This design was run with a modified .lib file in place of the original IHP SG13G2 PDK's. Gate delays, capacitances and power were changed (see the excerpt below), so these are not the results of the original IHP SG13G2. The PDK's .lef, .gds and wire RC files are unchanged.

[config.mk]
export PLATFORM = ihp-sg13g2
export DESIGN_NAME = icap_cfg_sequencer
export DESIGN_NICKNAME = d
export VERILOG_FILES = /design/src/rtl/icap_cfg_sequencer.sv
export SDC_FILE = /design/constraint.sdc
export NUM_CORES = 1
export LEC_CHECK = 0
export ABC_CLOCK_PERIOD_IN_PS = 2740
export BUFFER_PORTS_ARGS = -buffer_cell sg13g2_buf_4
export CAP_MARGIN = 20
export CORE_UTILIZATION = 57
export DETAILED_ROUTE_END_ITERATION = 16
export HOLD_SLACK_MARGIN = 0.06
export LIB_FILES = /design/modified/sg13g2_stdcell_typ_1p20V_25C.lib
export PLACE_DENSITY = 0.85
export SKIP_CTS_REPAIR_TIMING = 1
export SLEW_MARGIN = 25
export SYNTH_ARGS = -nofsm -noshare
export SYNTH_HDL_FRONTEND = slang
export SYNTH_SLANG_ARGS = --single-unit
[constraint.sdc]
create_clock -name clk_i -period 2.74 [get_ports clk_i]
set_clock_uncertainty 0.1 [all_clocks]
set_input_delay 0.411 -clock clk_i [delete_from_list [all_inputs] [get_ports clk_i]]
set_output_delay 0.411 -clock clk_i [all_outputs]
set_load 0.02 [all_outputs]
[src/rtl/icap_cfg_sequencer.sv]
// ICAP partial-reconfiguration write sequencer: sync header, streamed payload with
// BUSY back-pressure and timeout, then desync trailer, on the 8-bit ICAP port.
module icap_cfg_sequencer #(
    parameter int BUSY_TIMEOUT = 1024,
    parameter int CNT_W        = 32
) (
    input  logic             clk_i,
    input  logic             rst_i,
    input  logic             start_i,
    input  logic             abort_i,
    input  logic [7:0]       s_data_i,
    input  logic             s_valid_i,
    input  logic             s_last_i,
    output logic             s_ready_o,
    input  logic             icap_busy_i,
    output logic             icap_ce_o,
    output logic             icap_write_o,
    output logic [7:0]       icap_i_o,
    output logic             active_o,
    output logic             done_o,
    output logic             error_o,
    output logic [CNT_W-1:0] byte_cnt_o
);

    localparam int            BW        = $clog2(BUSY_TIMEOUT + 1);
    localparam logic [BW-1:0] BUSY_LAST = BW'(BUSY_TIMEOUT - 1);
    localparam logic [3:0]    HDR_LAST  = 4'd5;
    localparam logic [3:0]    TRL_LAST  = 4'd15;

    typedef enum logic [2:0] {
        ST_IDLE,
        ST_SETUP,
        ST_HDR,
        ST_DATA,
        ST_TRL,
        ST_REL,
        ST_ERR
    } state_e;

    state_e            state_q, state_d;
    logic [3:0]        idx_q, idx_d;
    logic [BW-1:0]     busy_cnt_q, busy_cnt_d;
    logic              abort_q, abort_d;
    logic              last_q, last_d;
    logic              ce_q, ce_d;
    logic              write_q, write_d;
    logic [7:0]        data_q, data_d;
    logic              active_q, active_d;
    logic              done_q, done_d;
    logic              error_q, error_d;
    logic [CNT_W-1:0]  byte_cnt_q, byte_cnt_d;

    logic presented, taken, stalled, timeout, abort_now, hdr_handoff, accept;

    // Sync word preceded by dummy/bus-width bytes.
    function automatic logic [7:0] hdr_byte(input logic [3:0] i);
        case (i)
            4'd0, 4'd1: hdr_byte = 8'hFF;
            4'd2:       hdr_byte = 8'hAA;
            4'd3:       hdr_byte = 8'h99;
            4'd4:       hdr_byte = 8'h55;
            default:    hdr_byte = 8'h66;
        endcase
    endfunction

    // Write CMD register with DESYNC, then two NOOPs to flush the pipeline.
    function automatic logic [7:0] trl_byte(input logic [3:0] i);
        case (i)
            4'd0:        trl_byte = 8'h30;
            4'd2:        trl_byte = 8'h80;
            4'd3:        trl_byte = 8'h01;
            4'd7:        trl_byte = 8'h0D;
            4'd8, 4'd12: trl_byte = 8'h20;
            default:     trl_byte = 8'h00;
        endcase
    endfunction

    assign presented   = !ce_q;
    assign taken       = presented && !icap_busy_i;
    assign stalled     = presented && icap_busy_i;
    assign timeout     = stalled && (busy_cnt_q == BUSY_LAST);
    assign abort_now   = abort_q || (abort_i && state_q != ST_IDLE);
    // Letting the first payload beat in while 0x66 leaves keeps header and payload back-to-back.
    assign hdr_handoff = (state_q == ST_HDR) && (idx_q == HDR_LAST) && taken;
    assign s_ready_o   = (state_q == ST_DATA || hdr_handoff) && !abort_now && !last_q && !stalled;
    assign accept      = s_valid_i && s_ready_o;

    // NOTE: every register uses <= so all of them sample the same pre-edge values.
    always_ff @(posedge clk_i or posedge rst_i) begin
        if (rst_i) begin
            state_q    <= ST_IDLE;
            idx_q      <= '0;
            busy_cnt_q <= '0;
            abort_q    <= 1'b0;
            last_q     <= 1'b0;
            ce_q       <= 1'b1;
            write_q    <= 1'b1;
            data_q     <= '0;
            active_q   <= 1'b0;
            done_q     <= 1'b0;
            error_q    <= 1'b0;
            byte_cnt_q <= '0;
        end else begin
            state_q    <= state_d;
            idx_q      <= idx_d;
            busy_cnt_q <= busy_cnt_d;
            abort_q    <= abort_d;
            last_q     <= last_d;
            ce_q       <= ce_d;
            write_q    <= write_d;
            data_q     <= data_d;
            active_q   <= active_d;
            done_q     <= done_d;
            error_q    <= error_d;
            byte_cnt_q <= byte_cnt_d;
        end
    end

    // NOTE: each always_comb output gets a default first, so no path can infer a latch.
    always_comb begin
        state_d = state_q;
        idx_d   = idx_q;
        case (state_q)
            ST_IDLE: begin
                if (start_i) state_d = ST_SETUP;
            end
            ST_SETUP: begin
                state_d = abort_now ? ST_TRL : ST_HDR;
                idx_d   = '0;
            end
            ST_HDR: begin
                if (timeout) begin
                    state_d = ST_ERR;
                end else if (taken) begin
                    if (idx_q == HDR_LAST) begin
                        state_d = abort_now ? ST_TRL : ST_DATA;
                        idx_d   = '0;
                    end else begin
                        idx_d = idx_q + 4'd1;
                    end
                end
            end
            ST_DATA: begin
                // A byte already on the ICAP bus always finishes before leaving DATA.
                if (timeout) begin
                    state_d = ST_ERR;
                end else if (presented ? (taken && (last_q || abort_now)) : abort_now) begin
                    state_d = ST_TRL;
                    idx_d   = '0;
                end
            end
            ST_TRL: begin
                if (timeout) begin
                    state_d = ST_ERR;
                end else if (taken) begin
                    if (idx_q == TRL_LAST) state_d = ST_REL;
                    else                   idx_d   = idx_q + 4'd1;
                end
            end
            ST_REL, ST_ERR: state_d = ST_IDLE;
            default:        state_d = ST_IDLE;
        endcase
    end

    always_comb begin
        ce_d       = 1'b1;
        write_d    = (state_d == ST_IDLE);
        data_d     = data_q;
        last_d     = 1'b0;
        active_d   = (state_d != ST_IDLE);
        done_d     = (state_q == ST_REL) && !abort_now;
        error_d    = ((state_q == ST_REL) && abort_now) || (state_q == ST_ERR);
        abort_d    = (state_d != ST_IDLE) && abort_now;
        busy_cnt_d = stalled ? busy_cnt_q + 1'b1 : '0;
        byte_cnt_d = byte_cnt_q;

        case (state_d)
            ST_HDR: begin
                ce_d   = 1'b0;
                data_d = hdr_byte(idx_d);
            end
            ST_TRL: begin
                ce_d   = 1'b0;
                data_d = trl_byte(idx_d);
            end
            ST_DATA: begin
                if (accept) begin
                    ce_d   = 1'b0;
                    data_d = s_data_i;
                    last_d = s_last_i;
                end else if (stalled) begin
                    ce_d   = 1'b0;
                    last_d = last_q;
                end
            end
            default: ;
        endcase

        if (state_q == ST_IDLE && start_i) begin
            byte_cnt_d = '0;
        end else if (state_q == ST_DATA && taken && !(&byte_cnt_q)) begin
            byte_cnt_d = byte_cnt_q + 1'b1;
        end
    end

    assign icap_ce_o    = ce_q;
    assign icap_write_o = write_q;
    assign icap_i_o     = data_q;
    assign active_o     = active_q;
    assign done_o       = done_q;
    assign error_o      = error_q;
    assign byte_cnt_o   = byte_cnt_q;

endmodule
[ihp-sg13g2_excerpts/config.mk]
# Some lines of ihp-sg13g2/config.mk
# A value set with ?= is a default, which the design's own settings replace.
export DONT_USE_CELLS += \
sg13g2_lgcp_1 \
sg13g2_sighold \
sg13g2_slgcp_1 \
sg13g2_dfrbp_2
export IO_PLACER_V ?= Metal2
export IO_PLACER_H ?= Metal3
export CORE_MARGIN ?= 17.5
export PLACE_DENSITY ?= 0.65
export MIN_ROUTING_LAYER    ?= Metal2
export MAX_ROUTING_LAYER    ?= Metal5
[ihp-sg13g2_excerpts/tech.lef]
# Some lines of ihp-sg13g2/lef/sg13g2_tech.lef
LAYER Metal2
  TYPE ROUTING ;
  DIRECTION VERTICAL ;
  PITCH 0.48 ;
  WIDTH 0.20 ;
END Metal2
LAYER Metal3
  TYPE ROUTING ;
  DIRECTION HORIZONTAL ;
  PITCH 0.42 ;
  WIDTH 0.20 ;
END Metal3
LAYER Metal4
  TYPE ROUTING ;
  DIRECTION VERTICAL ;
  PITCH 0.48 ;
  WIDTH 0.20 ;
END Metal4
LAYER Metal5
  TYPE ROUTING ;
  DIRECTION HORIZONTAL ;
  PITCH 0.42 ;
  WIDTH 0.20 ;
END Metal5
# Some lines of ihp-sg13g2/lef/sg13g2_stdcell.lef
SITE CoreSite
  CLASS CORE ;
  SIZE 0.48 BY 3.78 ;
END CoreSite
[ihp-sg13g2_excerpts/setRC.tcl]
# Some lines of ihp-sg13g2/setRC.tcl
# Resistance in kohm and capacitance in pF, per um of wire. Final timing uses extracted values instead.
set_layer_rc -layer Metal2 -resistance 2.53519E-03 -capacitance 1.69121E-04
set_layer_rc -layer Metal3 -resistance 1.54329E-03 -capacitance 1.82832E-04
set_layer_rc -layer Metal4 -resistance 6.31424E-04 -capacitance 1.66454E-04
set_layer_rc -layer Metal5 -resistance 6.84051E-04 -capacitance 8.57431E-05
set_wire_rc -signal -resistance 2.07259E-03 -capacitance 1.73072E-04
set_wire_rc -clock -resistance 2.48603E-03 -capacitance 1.44812E-04
[ihp-sg13g2_excerpts/modified/cells.lib]
/* Modified .lib (not the original IHP SG13G2 values) */
/* An excerpt, not the whole library; the values are the modified ones that the flow read. It holds,
   for a selection of cell families, the type with the most total area after synthesis of the first
   run. Some cells of the worst setup path after layout of the first run are included. Some of that
   path's arcs have their delay table, with only the index points near the path's slews and loads.
   Of an arc's conditions, only those that set its delay on the path are kept. Further tables are
   examples, with their first few index points only. Everything else is left out. */
/* /design/modified/sg13g2_stdcell_typ_1p20V_25C.lib (modified) */
library (sg13g2_stdcell_typ_1p20V_25C) {
  delay_model : table_lookup;
  capacitive_load_unit (1,pf);
  leakage_power_unit : "1pW";
  time_unit : "1ns";
  voltage_unit : "1V";
  input_threshold_pct_fall : 50;
  input_threshold_pct_rise : 50;
  nom_voltage : 1.2;
  output_threshold_pct_fall : 50;
  output_threshold_pct_rise : 50;
  slew_lower_threshold_pct_fall : 20;
  slew_lower_threshold_pct_rise : 20;
  slew_upper_threshold_pct_fall : 80;
  slew_upper_threshold_pct_rise : 80;
  power_lut_template (POWER_7x7ds1) {
    variable_1 : input_transition_time;
    variable_2 : total_output_net_capacitance;
  }
  lu_table_template (TIMING_DELAY_7x7ds1) {
    variable_1 : input_net_transition;
    variable_2 : total_output_net_capacitance;
  }
  power_lut_template (passive_POWER_7x1ds1) {
    variable_1 : input_transition_time;
  }
  cell (sg13g2_a21oi_1) {
    area : 9.072;
    cell_leakage_power : 95.0159;
    pin (Y) {
      direction : "output";
      function : "!((A1*A2)+B1)";
      timing () {
        related_pin : "A2";
        timing_sense : negative_unate;
        timing_type : combinational;
        cell_fall (TIMING_DELAY_7x7ds1) {
          index_1 ("0.0186, 0.0966, 0.174");
          index_2 ("0.001, 0.0234");
          values ( \
            "0.0568443, 0.179716", \
            "0.0942828, 0.228258", \
            "0.118893, 0.2703" \
          );
        }
      }
    }
    pin (A1) {
      direction : "input";
      capacitance : 0.00295364;
    }
    pin (A2) {
      direction : "input";
      capacitance : 0.0029885;
    }
    pin (B1) {
      direction : "input";
      capacitance : 0.00282072;
    }
  }
  cell (sg13g2_and2_1) {
    area : 9.072;
    cell_leakage_power : 134.858;
    pin (X) {
      direction : "output";
      function : "(A*B)";
    }
    pin (A) {
      direction : "input";
      capacitance : 0.00330533;
    }
    pin (B) {
      direction : "input";
      capacitance : 0.00329696;
    }
  }
  cell (sg13g2_and4_2) {
    area : 16.3296;
    pin (X) {
      direction : "output";
      function : "(A*B*C*D)";
      timing () {
        related_pin : "C";
        timing_sense : positive_unate;
        timing_type : combinational;
        cell_rise (TIMING_DELAY_7x7ds1) {
          index_1 ("0.0186, 0.0966, 0.174");
          index_2 ("0.001, 0.0468");
          values ( \
            "0.218256, 0.349537", \
            "0.256827, 0.389077", \
            "0.287986, 0.421766" \
          );
        }
      }
    }
    pin (A) {
      direction : "input";
      capacitance : 0.00308577;
    }
    pin (B) {
      direction : "input";
      capacitance : 0.00324035;
    }
    pin (C) {
      direction : "input";
      capacitance : 0.00323751;
    }
    pin (D) {
      direction : "input";
      capacitance : 0.00324623;
    }
  }
  cell (sg13g2_buf_1) {
    area : 7.2576;
    cell_leakage_power : 120.246;
    pin (X) {
      direction : "output";
      function : "A";
      timing () {
        related_pin : "A";
        timing_sense : positive_unate;
        timing_type : combinational;
        cell_rise (TIMING_DELAY_7x7ds1) {
          index_1 ("0.0966, 0.174");
          index_2 ("0.0234, 0.039");
          values ( \
            "0.162659, 0.210234", \
            "0.186149, 0.233634" \
          );
        }
      }
    }
    pin (A) {
      direction : "input";
      capacitance : 0.00264817;
    }
  }
  cell (sg13g2_dfrbpq_1) {
    area : 48.9888;
    cell_leakage_power : 464.57;
    pin (Q) {
      direction : "output";
      function : "IQ";
      timing () {
        related_pin : "CLK";
        timing_sense : non_unate;
        timing_type : rising_edge;
        cell_rise (TIMING_DELAY_7x7ds1) {
          index_1 ("0.0186, 0.0966");
          index_2 ("0.0234, 0.039, 0.0648");
          values ( \
            "0.225987, 0.270169, 0.343477", \
            "0.264896, 0.309197, 0.382139" \
          );
        }
      }
    }
    pin (CLK) {
      direction : "input";
      capacitance : 0.00390525;
      internal_power () {
        rise_power (passive_POWER_7x1ds1) {
          index_1 ("0.0186, 0.0966");
          values ( \
            "0.0132562, 0.0127926" \
          );
        }
      }
    }
    pin (D) {
      direction : "input";
      capacitance : 0.00200166;
    }
    pin (RESET_B) {
      direction : "input";
      capacitance : 0.00717219;
    }
    ff (IQ,IQN) {
      clear : "RESET_B'";
      clocked_on : "CLK";
      next_state : "D";
    }
  }
  cell (sg13g2_inv_1) {
    area : 5.4432;
    cell_leakage_power : 57.9629;
    pin (Y) {
      direction : "output";
      function : "!(A)";
      timing () {
        related_pin : "A";
        timing_sense : negative_unate;
        timing_type : combinational;
        cell_rise (TIMING_DELAY_7x7ds1) {
          index_1 ("0.0186, 0.0966");
          index_2 ("0.001, 0.0234");
          values ( \
            "0.0199478, 0.08235", \
            "0.0386384, 0.123558" \
          );
        }
      }
    }
    pin (A) {
      direction : "input";
      capacitance : 0.00392841;
    }
  }
  cell (sg13g2_mux2_1) {
    area : 18.144;
    cell_leakage_power : 256.193;
    pin (X) {
      direction : "output";
      function : "(!S*A0)+(S*A1)";
      timing () {
        related_pin : "A0";
        timing_sense : positive_unate;
        timing_type : combinational;
        cell_rise (TIMING_DELAY_7x7ds1) {
          index_1 ("0.0186, 0.0966, 0.174");
          index_2 ("0.001, 0.0234");
          values ( \
            "0.0855388, 0.162", \
            "0.12399, 0.200812", \
            "0.150155, 0.227944" \
          );
        }
      }
    }
    pin (A0) {
      direction : "input";
      capacitance : 0.00336447;
    }
    pin (A1) {
      direction : "input";
      capacitance : 0.00349038;
    }
    pin (S) {
      direction : "input";
      capacitance : 0.00611088;
    }
  }
  cell (sg13g2_nand2_1) {
    area : 7.2576;
    cell_leakage_power : 52.8096;
    pin (Y) {
      direction : "output";
      function : "!(A*B)";
    }
    pin (A) {
      direction : "input";
      capacitance : 0.00288593;
    }
    pin (B) {
      direction : "input";
      capacitance : 0.00297812;
    }
  }
  cell (sg13g2_nand4_1) {
    area : 10.8864;
    pin (Y) {
      direction : "output";
      function : "!(A*B*C*D)";
      timing () {
        related_pin : "D";
        timing_sense : negative_unate;
        timing_type : combinational;
        cell_fall (TIMING_DELAY_7x7ds1) {
          index_1 ("0.0186, 0.0966, 0.174");
          index_2 ("0.001, 0.0234");
          values ( \
            "0.0929111, 0.292197", \
            "0.121849, 0.324783", \
            "0.14168, 0.351048" \
          );
        }
      }
    }
    pin (A) {
      direction : "input";
      capacitance : 0.00287103;
    }
    pin (B) {
      direction : "input";
      capacitance : 0.00301034;
    }
    pin (C) {
      direction : "input";
      capacitance : 0.00302907;
    }
    pin (D) {
      direction : "input";
      capacitance : 0.00299934;
    }
  }
  cell (sg13g2_nor2_1) {
    area : 7.2576;
    cell_leakage_power : 61.3634;
    pin (Y) {
      direction : "output";
      function : "!(A+B)";
      internal_power () {
        related_pin : "B";
        rise_power (POWER_7x7ds1) {
          index_1 ("0.0186, 0.0966, 0.174");
          index_2 ("0.001, 0.0234, 0.039");
          values ( \
            "0.00251203, 0.00298187, 0.00298469", \
            "0.00241821, 0.00269703, 0.00273697", \
            "0.0025915, 0.00267215, 0.00269356" \
          );
        }
      }
    }
    pin (A) {
      direction : "input";
      capacitance : 0.00310149;
    }
    pin (B) {
      direction : "input";
      capacitance : 0.00297744;
    }
  }
  cell (sg13g2_nor2b_2) {
    area : 12.7008;
    pin (Y) {
      direction : "output";
      function : "!(A+!B_N)";
      timing () {
        related_pin : "A";
        timing_sense : negative_unate;
        timing_type : combinational;
        cell_fall (TIMING_DELAY_7x7ds1) {
          index_1 ("0.174, 0.3294, 0.6408");
          index_2 ("0.001, 0.0468");
          values ( \
            "0.0444792, 0.141439", \
            "0.055683, 0.188324", \
            "0.0701394, 0.257223" \
          );
        }
      }
    }
    pin (A) {
      direction : "input";
      capacitance : 0.00578508;
    }
    pin (B_N) {
      direction : "input";
      capacitance : 0.00273408;
    }
  }
  cell (sg13g2_o21ai_1) {
    area : 9.072;
    cell_leakage_power : 68.3856;
    pin (Y) {
      direction : "output";
      function : "!((A1+A2)*B1)";
      timing () {
        related_pin : "B1";
        timing_sense : negative_unate;
        timing_type : combinational;
        when : "(!A1 * A2)";
        cell_rise (TIMING_DELAY_7x7ds1) {
          index_1 ("0.174, 0.3294");
          index_2 ("0.0234, 0.039");
          values ( \
            "0.188953, 0.248489", \
            "0.248823, 0.32129" \
          );
        }
      }
    }
    pin (A1) {
      direction : "input";
      capacitance : 0.00354013;
    }
    pin (A2) {
      direction : "input";
      capacitance : 0.00350763;
    }
    pin (B1) {
      direction : "input";
      capacitance : 0.00337011;
    }
  }
  cell (sg13g2_or2_1) {
    area : 9.072;
    cell_leakage_power : 103.406;
    pin (X) {
      direction : "output";
      function : "(A+B)";
      timing () {
        related_pin : "A";
        timing_sense : positive_unate;
        timing_type : combinational;
        cell_rise (TIMING_DELAY_7x7ds1) {
          index_1 ("0.0186, 0.0966, 0.174");
          index_2 ("0.001, 0.0234, 0.039");
          values ( \
            "0.071022, 0.15415, 0.208875", \
            "0.117848, 0.201635, 0.256428", \
            "0.148046, 0.232929, 0.287669" \
          );
        }
      }
    }
    pin (A) {
      direction : "input";
      capacitance : 0.0025675;
    }
    pin (B) {
      direction : "input";
      capacitance : 0.002389;
    }
  }
  cell (sg13g2_xor2_1) {
    area : 14.5152;
    cell_leakage_power : 195.906;
    pin (X) {
      direction : "output";
      function : "(A^B)";
      timing () {
        related_pin : "A";
        timing_sense : non_unate;
        timing_type : combinational;
        cell_rise (TIMING_DELAY_7x7ds1) {
          index_1 ("0.0186, 0.0966, 0.174");
          index_2 ("0.001, 0.0234");
          values ( \
            "0.0534408, 0.173507", \
            "0.079479, 0.203628", \
            "0.0954135, 0.228983" \
          );
        }
      }
      internal_power () {
        related_pin : "B";
        rise_power (POWER_7x7ds1) {
          index_1 ("0.0186, 0.0966");
          index_2 ("0.001, 0.0234");
          values ( \
            "0.0120229, 0.0113145", \
            "0.0108438, 0.0107499" \
          );
        }
      }
    }
    pin (A) {
      direction : "input";
      capacitance : 0.00781357;
    }
    pin (B) {
      direction : "input";
      capacitance : 0.00698443;
    }
  }
}
(results with the modified .lib)
* The excerpt's cells in the synthesized netlist of the first run
** Cells by type
- dfrbpq_1 :: count 65, area of all instances 3184.3 um2
- nor2_1 :: count 62, area of all instances 450.0 um2
- xor2_1 :: count 26, area of all instances 377.4 um2
- nand2_1 :: count 33, area of all instances 239.5 um2
- a21oi_1 :: count 24, area of all instances 217.7 um2
- nand4_1 :: count 12, area of all instances 130.6 um2
- and2_1 :: count 14, area of all instances 127.0 um2
- o21ai_1 :: count 14, area of all instances 127.0 um2
- inv_1 :: count 19, area of all instances 103.4 um2
- buf_1 :: count 10, area of all instances 72.6 um2
- or2_1 :: count 5, area of all instances 45.4 um2
- and4_2 :: count 2, area of all instances 32.7 um2
- mux2_1 :: count 1, area of all instances 18.1 um2
- nor2b_2 :: count 1, area of all instances 12.7 um2
- other types (20) :: count 106, area of all instances 1200.9 um2
- all cells :: count 394, area of all instances 6339.3 um2

* Worst setup path after layout of the first run, arc by arc
Loads are pin plus wire capacitance. Wire resistance can move a delay away from a plain table lookup.
** Start of the path
- Path kind :: register -> register
- Clock arrival at the launching flip-flop :: 0.3938 ns
** Arcs
- dfrbpq_1 :: arc CLK to Q, edges rise to rise, wire delay to the input 0.0000 ns, input slew 0.0402 ns, load 0.0247 pF, cell delay 0.2403 ns, output arrival 0.6341 ns
- and4_2 :: arc A to X, edges rise to rise, wire delay to the input 0.0002 ns, input slew 0.1084 ns, load 0.0207 pF, cell delay 0.2945 ns, output arrival 0.9289 ns
- and4_2 :: arc C to X, edges rise to rise, wire delay to the input 0.0002 ns, input slew 0.0998 ns, load 0.0255 pF, cell delay 0.3288 ns, output arrival 1.2579 ns
- nand4_1 :: arc D to Y, edges rise to fall, wire delay to the input 0.0002 ns, input slew 0.1130 ns, load 0.0155 pF, cell delay 0.2583 ns, output arrival 1.5164 ns
- o21ai_1 :: arc B1 to Y, edges fall to rise, wire delay to the input 0.0003 ns, input slew 0.2313 ns, load 0.0250 pF, cell delay 0.2174 ns, output arrival 1.7341 ns
- nor2b_2 :: arc A to Y, edges rise to fall, wire delay to the input 0.0002 ns, input slew 0.2802 ns, load 0.0189 pF, cell delay 0.0994 ns, output arrival 1.8337 ns
- o21ai_1 :: arc A2 to Y, edges fall to rise, wire delay to the input 0.0001 ns, input slew 0.0732 ns, load 0.0040 pF, cell delay 0.1040 ns, output arrival 1.9379 ns
- and2_2 :: arc B to X, edges rise to rise, wire delay to the input 0.0000 ns, input slew 0.1046 ns, load 0.0301 pF, cell delay 0.2290 ns, output arrival 2.1669 ns
- buf_1 :: arc A to X, edges rise to rise, wire delay to the input 0.0006 ns, input slew 0.1032 ns, load 0.0333 pF, cell delay 0.1947 ns, output arrival 2.3621 ns
- and2_1 :: arc A to X, edges rise to rise, wire delay to the input 0.0005 ns, input slew 0.1544 ns, load 0.0037 pF, cell delay 0.1632 ns, output arrival 2.5258 ns
- a21oi_1 :: arc A2 to Y, edges rise to fall, wire delay to the input 0.0000 ns, input slew 0.0441 ns, load 0.0033 pF, cell delay 0.0820 ns, output arrival 2.6078 ns
** At the end point
- Data arrival time :: 2.6078 ns
- Required time :: 2.9052 ns
- Setup slack :: 0.2974 ns

(results with the modified .lib)
==> flow_summary.ini, run 1 <==
[run_status]
status = complete, but fails checks
violations = max-fanout violations

[placed_design]
routabilityCongestion = 0.476
detailed_place_hpwl_mm = 8.73
port_buffers = 60
post-place-cells = 464

[grt]
number_of_global_route_vias_before_repair = 3064
grt_antenna_before_repair = 0
track_usage_pct = 8.64
grt_pass1_wl_mm = 19.4
grt_max_degree = 17
overflow = 0

[yosys]
yosys.cell_count.top_type = dfrbpq_1
synth-main-ff-cell = dfrbpq_1
synth.cells.most_frequent = dfrbpq_1, nor2_1, nand2_1
netlist.area_leader.share_pct = 50.2
synthDominantAreaCellType = dfrbpq_1
synth_nets = 409
ys_seq_elements = 65
yosys_warnings = 1
synth.area.top_cells = dfrbpq_1, nor2_1, xor2_1, nand2_1, a21oi_1
syn_area_per_cell_um2 = 16.1
sequential_element_share_of_the_synthesized_area_pct = 50.2
synthesis.instances = 394
synth.cell_area_mm2 = 0.00634
yosysUniqueCellTypes = 34

[timing]
hold_viol_final = 0
rsz0062_at_grt = false
timing.slew.headroom_pct = 81.5
fanout_violations = 1
finalWorstPathRequiredPeriod_ns = 2.44
worstMarginPinSlew_ns = 0.465
post-route-period-util_pct = 89.1
timing.final.setup_violations = 0
final-max-slew-violation-count = 0
peak_clock_frequency_supported_by_timing_ghz = 0.409
fin_tns_setup_ns = 0

[die]
floorplan.core_area_mm2 = 0.0107
n_tap_cell = 0
dieWidth_um = 140
dieHeight_um = 140
fp-row-count = 27
design.die.area_mm2 = 0.0197
initial_core_util_pct = 59.1
design.portCount = 61

[cells_and_area]
diodes = 0
finish.net_count = 498
syn_to_final_growth_pct = 22.3
share_of_post_route_cells_with_drive_strength_above_1_pct = 17.1
final_cells = 496
layout_filler_cell_count = 495

[route]
metal2_length_mm = 6.29
metal3WireLength_mm = 4.89
dr_total_vias = 3017
routed_via_density = 6.08
detail_route.wirelength_mm = 11.5
route.antenna.remaining_nets = 0
metal4_length_um = 343
wl_per_cell_um = 23.2
starting_drc_count_in_detailed_routing = 219
drt_pre_antenna_iters = 4
drc_errors = 0

[clock_tree]
clock_tree_from_tritoncts = done
root_buffer = buf_4
clock_sinks = 65
insertion_delay_ns = 0.39
clk_transition_reported_paths_ns = 0.04
numCtsBuffers = 17
clock_path_buffers = 2
h-tree-depth = 4

[worst_setup_path]
r2r-start = busy_cnt_q[0]
timing.reg2reg.worst_path_depth = 10
rr_endpoint = icap_i_o[1]
critical_path.max_fanout = 8
cp.arrival_ns = 2.61
reg2reg_slack_ns = 0.30
critical_path_class = reg2reg
timing.critical_path.to_type = register
timing.critical_path.from_type = register
worst-endpoint-required_ns = 2.91

[min_path]
hold_path_class = in2reg
hold_depth = 3
min_to = last_q
start_point_of_the_worst_min_delay_path = s_last_i

[pwr]
power_per_cell_area_mw_per_mm2 = 486
worst_ir_drop_vdd_mv = 5.34
leakagePower_uw = 0.233

[flow_run]
maxCapViolations = 0
## state kept, by name, indices dropped and copies added, names as in the netlist
name and cells:
byte_cnt_o 32, active_o 1, icap_i_o 8, state_q 3, busy_cnt_q 11, abort_q 1, done_o 1, idx_q 4
icap_write_o 1, error_o 1, last_q 1, icap_ce_o 1
## through the flow
stage	setup WS [ns]	util (%)	hold WS, ns	power, µW	area [µm²]
2_1_floorplan	0.475	-	0.194	2470	6340
3_3_place_gp	0.346	67.8	0.209	2730	7280
3_5_place_dp	0.300	67.8	0.212	2740	7280
4_1_cts	0.310	72.2	0.0877	3790	7750
5_1_grt	0.0450	72.2	0.0770	3940	7750
6_report	0.297	72.2	0.101	3770	7750
## how the worst max path moves through the flow
stage                   from           to  slack [ns]  cells after the start
6_report       busy_cnt_q[0]  icap_i_o[1]        0.30                     10
5_1_grt        busy_cnt_q[0]  icap_i_o[1]        0.04                     11
4_1_cts        busy_cnt_q[0]  icap_i_o[1]        0.31                     10
3_5_place_dp         abort_i  icap_i_o[3]        0.30                      9
3_3_place_gp         abort_i  icap_i_o[2]        0.35                     11
2_1_floorplan          rst_i      abort_q        0.48                      1
## layer usage
layer	global-route usage [%]	vias up	part of all wire [%]
Metal1	-	1590	-
Metal2	23.0	1354	55
Metal3	12.7	71	42
Metal4	0.0708	2	3.0
Metal5	0	-	0.043
## cells in the final DEF, fill, tap and decap left out, types with 2 or more instances in the layout
cell      Yosys  final
or4_1         2      2
buf_8         0     16
o21ai_1      14     14
a21o_1        7      7
or2_1         5      5
nand2_1      33     33
inv_1        19     34
nor4_1        7      7
a22oi_1       6      6
and4_2        2      2
a221oi_1      5      5
nor2_1       62     62
nand2b_1      8      8
nor3_1       14     14
dfrbpq_1     65     65
or3_1         2      2
nor2b_1       6      6
nand3_1      14     14
xor2_1       26     26
buf_4         0     61
and4_1        6      6
a21oi_1      24     24
and2_1       14     14
and3_1        4      4
xnor2_1      13     13
buf_1        10     23
nand3b_1      4      4
nand4_1      12     12
## power by group
group | switching, µW | internal [µW]
registers | 68.2 | 1730
logic | 479 | 457
clock network | 340 | 699
total | 888 | 2880
## worst max-delay path, stage by stage, from the launching register on
cell and delay [ns]:
dfrbpq_1 0.24, and4_2 0.29, and4_2 0.33, nand4_1 0.26, o21ai_1 0.22, nor2b_2 0.10, o21ai_1 0.10, and2_2 0.23
buf_1 0.19, and2_1 0.16, a21oi_1 0.08
## cells by family (layout without fill, tap and decap cells)
group	count (synthesis)	in the layout	synth area share (%)
xor gates and xnor gates	39	39	8.93
DFF	65	65	50.2
buffers and inverters	32	134	3.21
AOI/OAI and AO/OA	56	56	9.01
muxes	1	1	0.286
and+or+nand+nor	201	201	28.3
## cell type report
| class | count | area [µm²] | area share [%] |
|---|---|---|---|
| Sequential cell | 65 | 3180 | 41.1 |
| Timing Repair Buffer | 83 | 1040 | 13.4 |
| Clock buffer | 17 | 392 | 5.06 |
| Inverter | 19 | 103 | 1.33 |
| Multi-Input combinational cell | 297 | 2950 | 38.1 |
| Clock inverter | 15 | 81.6 | 1.05 |
Note: power is estimated with default switching activity, not from simulation.
==> run 2: changes to the inputs <==
- CORE_MARGIN: unset -> 20
(results with the modified .lib)
==> flow_summary.ini, run 2 (synthesis results as in run 1) <==
[route]
dr_total_vias = 3082
highest_layer = Metal4
drc_errors = 0
route.antenna.remaining_nets = 0
drt_pre_antenna_iters = 4
detail_route.wirelength_mm = 11.9
metal4_length_um = 503
metal2_length_mm = 6.42
wl_per_cell_um = 23.9
metal3WireLength_mm = 5.02
routed_via_density = 6.16
starting_drc_count_in_detailed_routing = 187

[grt]
track_usage_pct = 7.89
overflow = 0
number_of_global_route_vias_before_repair = 3123
grt_antenna_before_repair = 0
grt_max_degree = 17
grt_pass1_wl_mm = 19.3

[pwr]
power_frac_seq_pct = 47.5
power_switching_uw = 905
worst_ir_drop_vdd_mv = 7.37
internal_power_uw = 2880
leakagePower_uw = 0.232
p_sw_share_pct = 23.9
power.clock.fraction_pct = 27.5
power_per_cell_area_mw_per_mm2 = 487
combinationalPowerShare_pct = 25.0

[die]
initial_core_util_pct = 59.1
fp-row-count = 27
dieHeight_um = 145
dieWidth_um = 145
design.portCount = 61
floorplan.core_area_mm2 = 0.0107
n_tap_cell = 0
design.die.area_mm2 = 0.0212

[cells_and_area]
flip_flop_count_of_the_largest_register_all_copies_and_words_added = 32
share_of_post_route_cells_with_drive_strength_above_1_pct = 17.0
syn_to_final_growth_pct = 22.7
final_cells = 500
final_common_cell = dfrbpq_1
diodes = 0
finish.net_count = 502
multi_input_comb_area_mm2 = 0.00295
sequential_cell_area_mm2 = 0.00318
most-common-layout-cells = dfrbpq_1, nor2_1, buf_4
stdcell_area_mm2 = 0.00778
layout_filler_cell_count = 494

[worst_setup_path]
timing.critical_path.cells = and4_2 -> and4_2 -> nand4_1 -> o21ai_1 -> nor2b_2 -> o21ai_1 -> and2_2 -> buf_1 -> and2_1 -> a21oi_1
cp.arrival_ns = 2.67
worst-endpoint-required_ns = 2.90
critical_path.max_fanout = 8
timing.critical_path.from_type = register
critical_path_class = reg2reg
critical_path.max_stage_delay_ns = 0.32
critical_path.slowest_cell = and4_2
timing.critical_path.to_type = register

[placed_design]
routabilityCongestion = 0.514
dp_worst_setup_slack_ns = 0.246
post-place-cells = 468
port_buffers = 60
placedInstanceArea_mm2 = 0.00731
detailed_place_hpwl_mm = 9.24

[timing]
fin_tns_setup_ns = 0
finalWorstPathRequiredPeriod_ns = 2.51
post-route-period-util_pct = 91.5
timing.slew.headroom_pct = 79.1
hold_viol_final = 0
rsz0062_at_grt = false
final-max-slew-violation-count = 0
fanout_violations = 1
worstMarginPinSlew_ns = 0.523
timing.final.setup_violations = 0
peak_clock_frequency_supported_by_timing_ghz = 0.399
finalWorstSetupSlack_ns = 0.233

[clock_tree]
clock_sinks = 65
insertion_delay_ns = 0.39
numCtsBuffers = 17
h-tree-depth = 4
clk_transition_reported_paths_ns = 0.04
clock_path_buffers = 2
root_buffer = buf_4
clock_tree_from_tritoncts = done

[run_status]
violations = max-fanout violations
status = complete, but fails checks

[min_path]
hold_path_class = in2reg

[flow_run]
maxCapViolations = 0
[run 2: changes by cell type in the layout (fill, tap and decap cells not counted), sizes merged]
cell  previous run  this run
buf            100       104
[run 2: layer usage]
| layer | GRT usage (%) | up-vias |
|---|---|---|
| Metal1 | - | 1602 |
| Metal2 | 21.0 | 1387 |
| Metal3 | 11.7 | 93 |
| Metal4 | 0.0217 | 0 |
| Metal5 | 0 | - |
[run 2: power by group through the flow]
stage	clock network, µW	logic [µW]	registers (µW)
6_report	1040	949	1800
4_1_cts	1060	947	1800
2_1_floorplan	0	647	1820
3_5_place_dp	0	938	1820
3_3_place_gp	0	920	1810
5_1_grt	1110	1020	1810
[run 2: area by class of cell]
cell class | instances | share of cell area [%]
Sequential cell | 65 | 40.9
Multi-Input combinational cell | 297 | 37.9
Timing Repair Buffer | 87 | 13.7
Clock buffer | 17 | 5.04
Inverter | 19 | 1.33
Clock inverter | 15 | 1.05
[run 2: stage by stage]
| stage | utilization, % | hold WS, ns | total power, µW |
|---|---|---|---|
| 6_report | 72.5 | 0.104 | 3790 |
| 5_1_grt | 72.5 | 0.0844 | 3930 |
| 4_1_cts | 72.5 | 0.0937 | 3800 |
| 3_5_place_dp | 68.1 | 0.210 | 2760 |
| 3_3_place_gp | 68.1 | 0.207 | 2730 |
| 2_1_floorplan | - | 0.194 | 2470 |
[run 2: worst max-delay path, delay by kind of cell (launching register included)]
family | cells | cell delay, ns
flip-flops | 1 | 0.22
buffers and inverters | 1 | 0.19
AO/OA/AOI/OAI | 3 | 0.44
AND/OR/NAND/NOR | 6 | 1.43
[run 2: path summary, 6_finish.rpt]
path                                   to  cells past startpoint     startpoint  slack (ns)
min                                last_q                      3       s_last_i        0.10
min reg2reg                   icap_i_o[4]                      2    icap_i_o[4]        0.23
min in group asynchronous   byte_cnt_o[8]                      2          rst_i        0.25
max                           icap_i_o[1]                     10  busy_cnt_q[2]        0.23
max in group asynchronous  busy_cnt_q[10]                      4          rst_i        1.57
max reg2reg                   icap_i_o[1]                     10  busy_cnt_q[2]        0.23
==> run 3: changes to the inputs <==
- CORE_UTILIZATION: 57 -> 58
- CTS_BUF_LIST: unset -> sg13g2_buf_4
- PLACE_DENSITY: 0.85 -> unset
- PLACE_DENSITY_LB_ADDON: unset -> 0.12
(results with the modified .lib)
==> flow_summary.ini, run 3 (synthesis results as in run 1) <==
[route]
drt_pre_antenna_iters = 4
route.antenna.remaining_nets = 0
metal4_length_um = 362
metal2_length_mm = 6.26
wl_per_cell_um = 23.0
detail_route.wirelength_mm = 11.4
metal3WireLength_mm = 4.79
drc_errors = 0
dr_total_vias = 3058
routed_via_density = 6.15
starting_drc_count_in_detailed_routing = 136

[clock_tree]
insertion_delay_ns = 0.33
h-tree-depth = 4
clk_transition_reported_paths_ns = 0.06
root_buffer = buf_4
numCtsBuffers = 17
clock_tree_from_tritoncts = done
clock_sinks = 65
clock_path_buffers = 2

[cells_and_area]
share_of_post_route_cells_with_drive_strength_above_1_pct = 17.1
most-common-layout-cells = buf_4, dfrbpq_1, nor2_1
final_cells = 497
syn_to_final_growth_pct = 20.1
finish.net_count = 499
final_common_cell = buf_4
diodes = 0
flip_flop_count_of_the_largest_register_all_copies_and_words_added = 32

[worst_setup_path]
cp.arrival_ns = 2.52
timing.critical_path.cells = and4_2 -> and4_2 -> nand4_1 -> o21ai_1 -> nor2b_2 -> o21ai_1 -> and2_2 -> buf_1 -> and2_1 -> a21oi_1
rr_endpoint = icap_i_o[1]
critical_path_class = reg2reg
reg2reg_slack_ns = 0.33
worst-endpoint-required_ns = 2.84
timing.reg2reg.worst_path_depth = 10
critical_path.max_stage_delay_ns = 0.34
critical_path.max_fanout = 8
critical_path.slowest_cell = and4_2
critical-path-top-delay-family = simple AND/OR/NAND/NOR gates
timing.critical_path.to_type = register
critical_path_buf_inv_count = 1
timing.critical_path.from_type = register
r2r-start = busy_cnt_q[0]

[grt]
grt_pass1_wl_mm = 18.9
overflow = 0
grt_max_degree = 17
grt_antenna_before_repair = 0
number_of_global_route_vias_before_repair = 3076
track_usage_pct = 7.78

[die]
floorplan.core_area_mm2 = 0.0102
initial_core_util_pct = 61.9
n_tap_cell = 0
dieWidth_um = 145
dieHeight_um = 145
design.die.area_mm2 = 0.0209
design.portCount = 61
fp-row-count = 26

[min_path]
start_point_of_the_worst_min_delay_path = s_last_i
min_to = last_q
hold_depth = 3
hold_path_class = in2reg

[run_status]
violations = max-fanout violations
status = complete, but fails checks

[pwr]
power_per_cell_area_mw_per_mm2 = 447
worst_ir_drop_vdd_mv = 5.30
leakagePower_uw = 0.206

[timing]
finalWorstPathRequiredPeriod_ns = 2.41
post-route-period-util_pct = 88.1
fin_tns_setup_ns = 0
worstMarginPinSlew_ns = 0.551
peak_clock_frequency_supported_by_timing_ghz = 0.414
final-max-slew-violation-count = 0
rsz0062_at_grt = false
timing.slew.headroom_pct = 78.0
fanout_violations = 1
hold_viol_final = 0
timing.final.setup_violations = 0

[placed_design]
routabilityCongestion = 0.500
port_buffers = 60
post-place-cells = 465
detailed_place_hpwl_mm = 8.75

[flow_run]
maxCapViolations = 0
## run 3: cell types whose count changed in the layout (fill, tap and decap cells not counted), sizes merged
cell | previous run | this run
buf | 104 | 101
## run 3: worst max-delay path by stage
stage                        start              to  slack (ns)  cells after the start
finish               busy_cnt_q[0]     icap_i_o[1]        0.33                     10
global route        byte_cnt_o[12]  byte_cnt_o[18]        0.14                      9
CTS                  busy_cnt_q[0]     icap_i_o[1]        0.34                     10
detailed placement     icap_busy_i     icap_i_o[2]        0.22                     10
global placement       icap_busy_i     icap_i_o[2]        0.31                     10
floorplan                    rst_i         abort_q        0.48                      1
## run 3: worst register-to-register path: stages (launching register included)
cell and delay (ns):
dfrbpq_1 0.25, and4_2 0.29, and4_2 0.34, nand4_1 0.26
o21ai_1 0.23, nor2b_2 0.10, o21ai_1 0.10, and2_2 0.24
buf_1 0.16, and2_1 0.14, a21oi_1 0.08
## run 3: final cells by class
type,count,area [µm²]
clock inverter,15,81.6
timing repair buffer,84,1050
clock buffer,17,247
sequential,65,3180
multi-input combinational,297,2950
fill,454,2620
inverter,19,103
## run 3: where the power goes
part / switching (µW) / internal, µW
clock network: 301 / 367
registers: 73.5 / 1720
logic: 485 / 456
## run 3: stage by stage
stage                     hold slack [ns]  setup WS (ns)  power (µW)  cell area (µm²)  util (%)
after floorplan                     0.194          0.475        2470             6340         -
after global placement              0.207          0.313        2740             7280      71.2
after detailed placement            0.208          0.220        2750             7280      71.2
after CTS                           0.162          0.344        3410             7610      74.4
after global routing                0.149          0.142        3540             7610      74.4
final                               0.172          0.327        3400             7610      74.4
## run 3: per-layer routing
| layer | GRT usage (%) | vias up | share of wire, % |
|---|---|---|---|
| Metal2 | 20.9 | 1365 | 55 |
| Metal4 | 0 | 2 | 3.2 |
| Metal5 | 0 | - | 0.096 |
| Metal1 | - | 1595 | - |
| Metal3 | 11.4 | 96 | 42 |
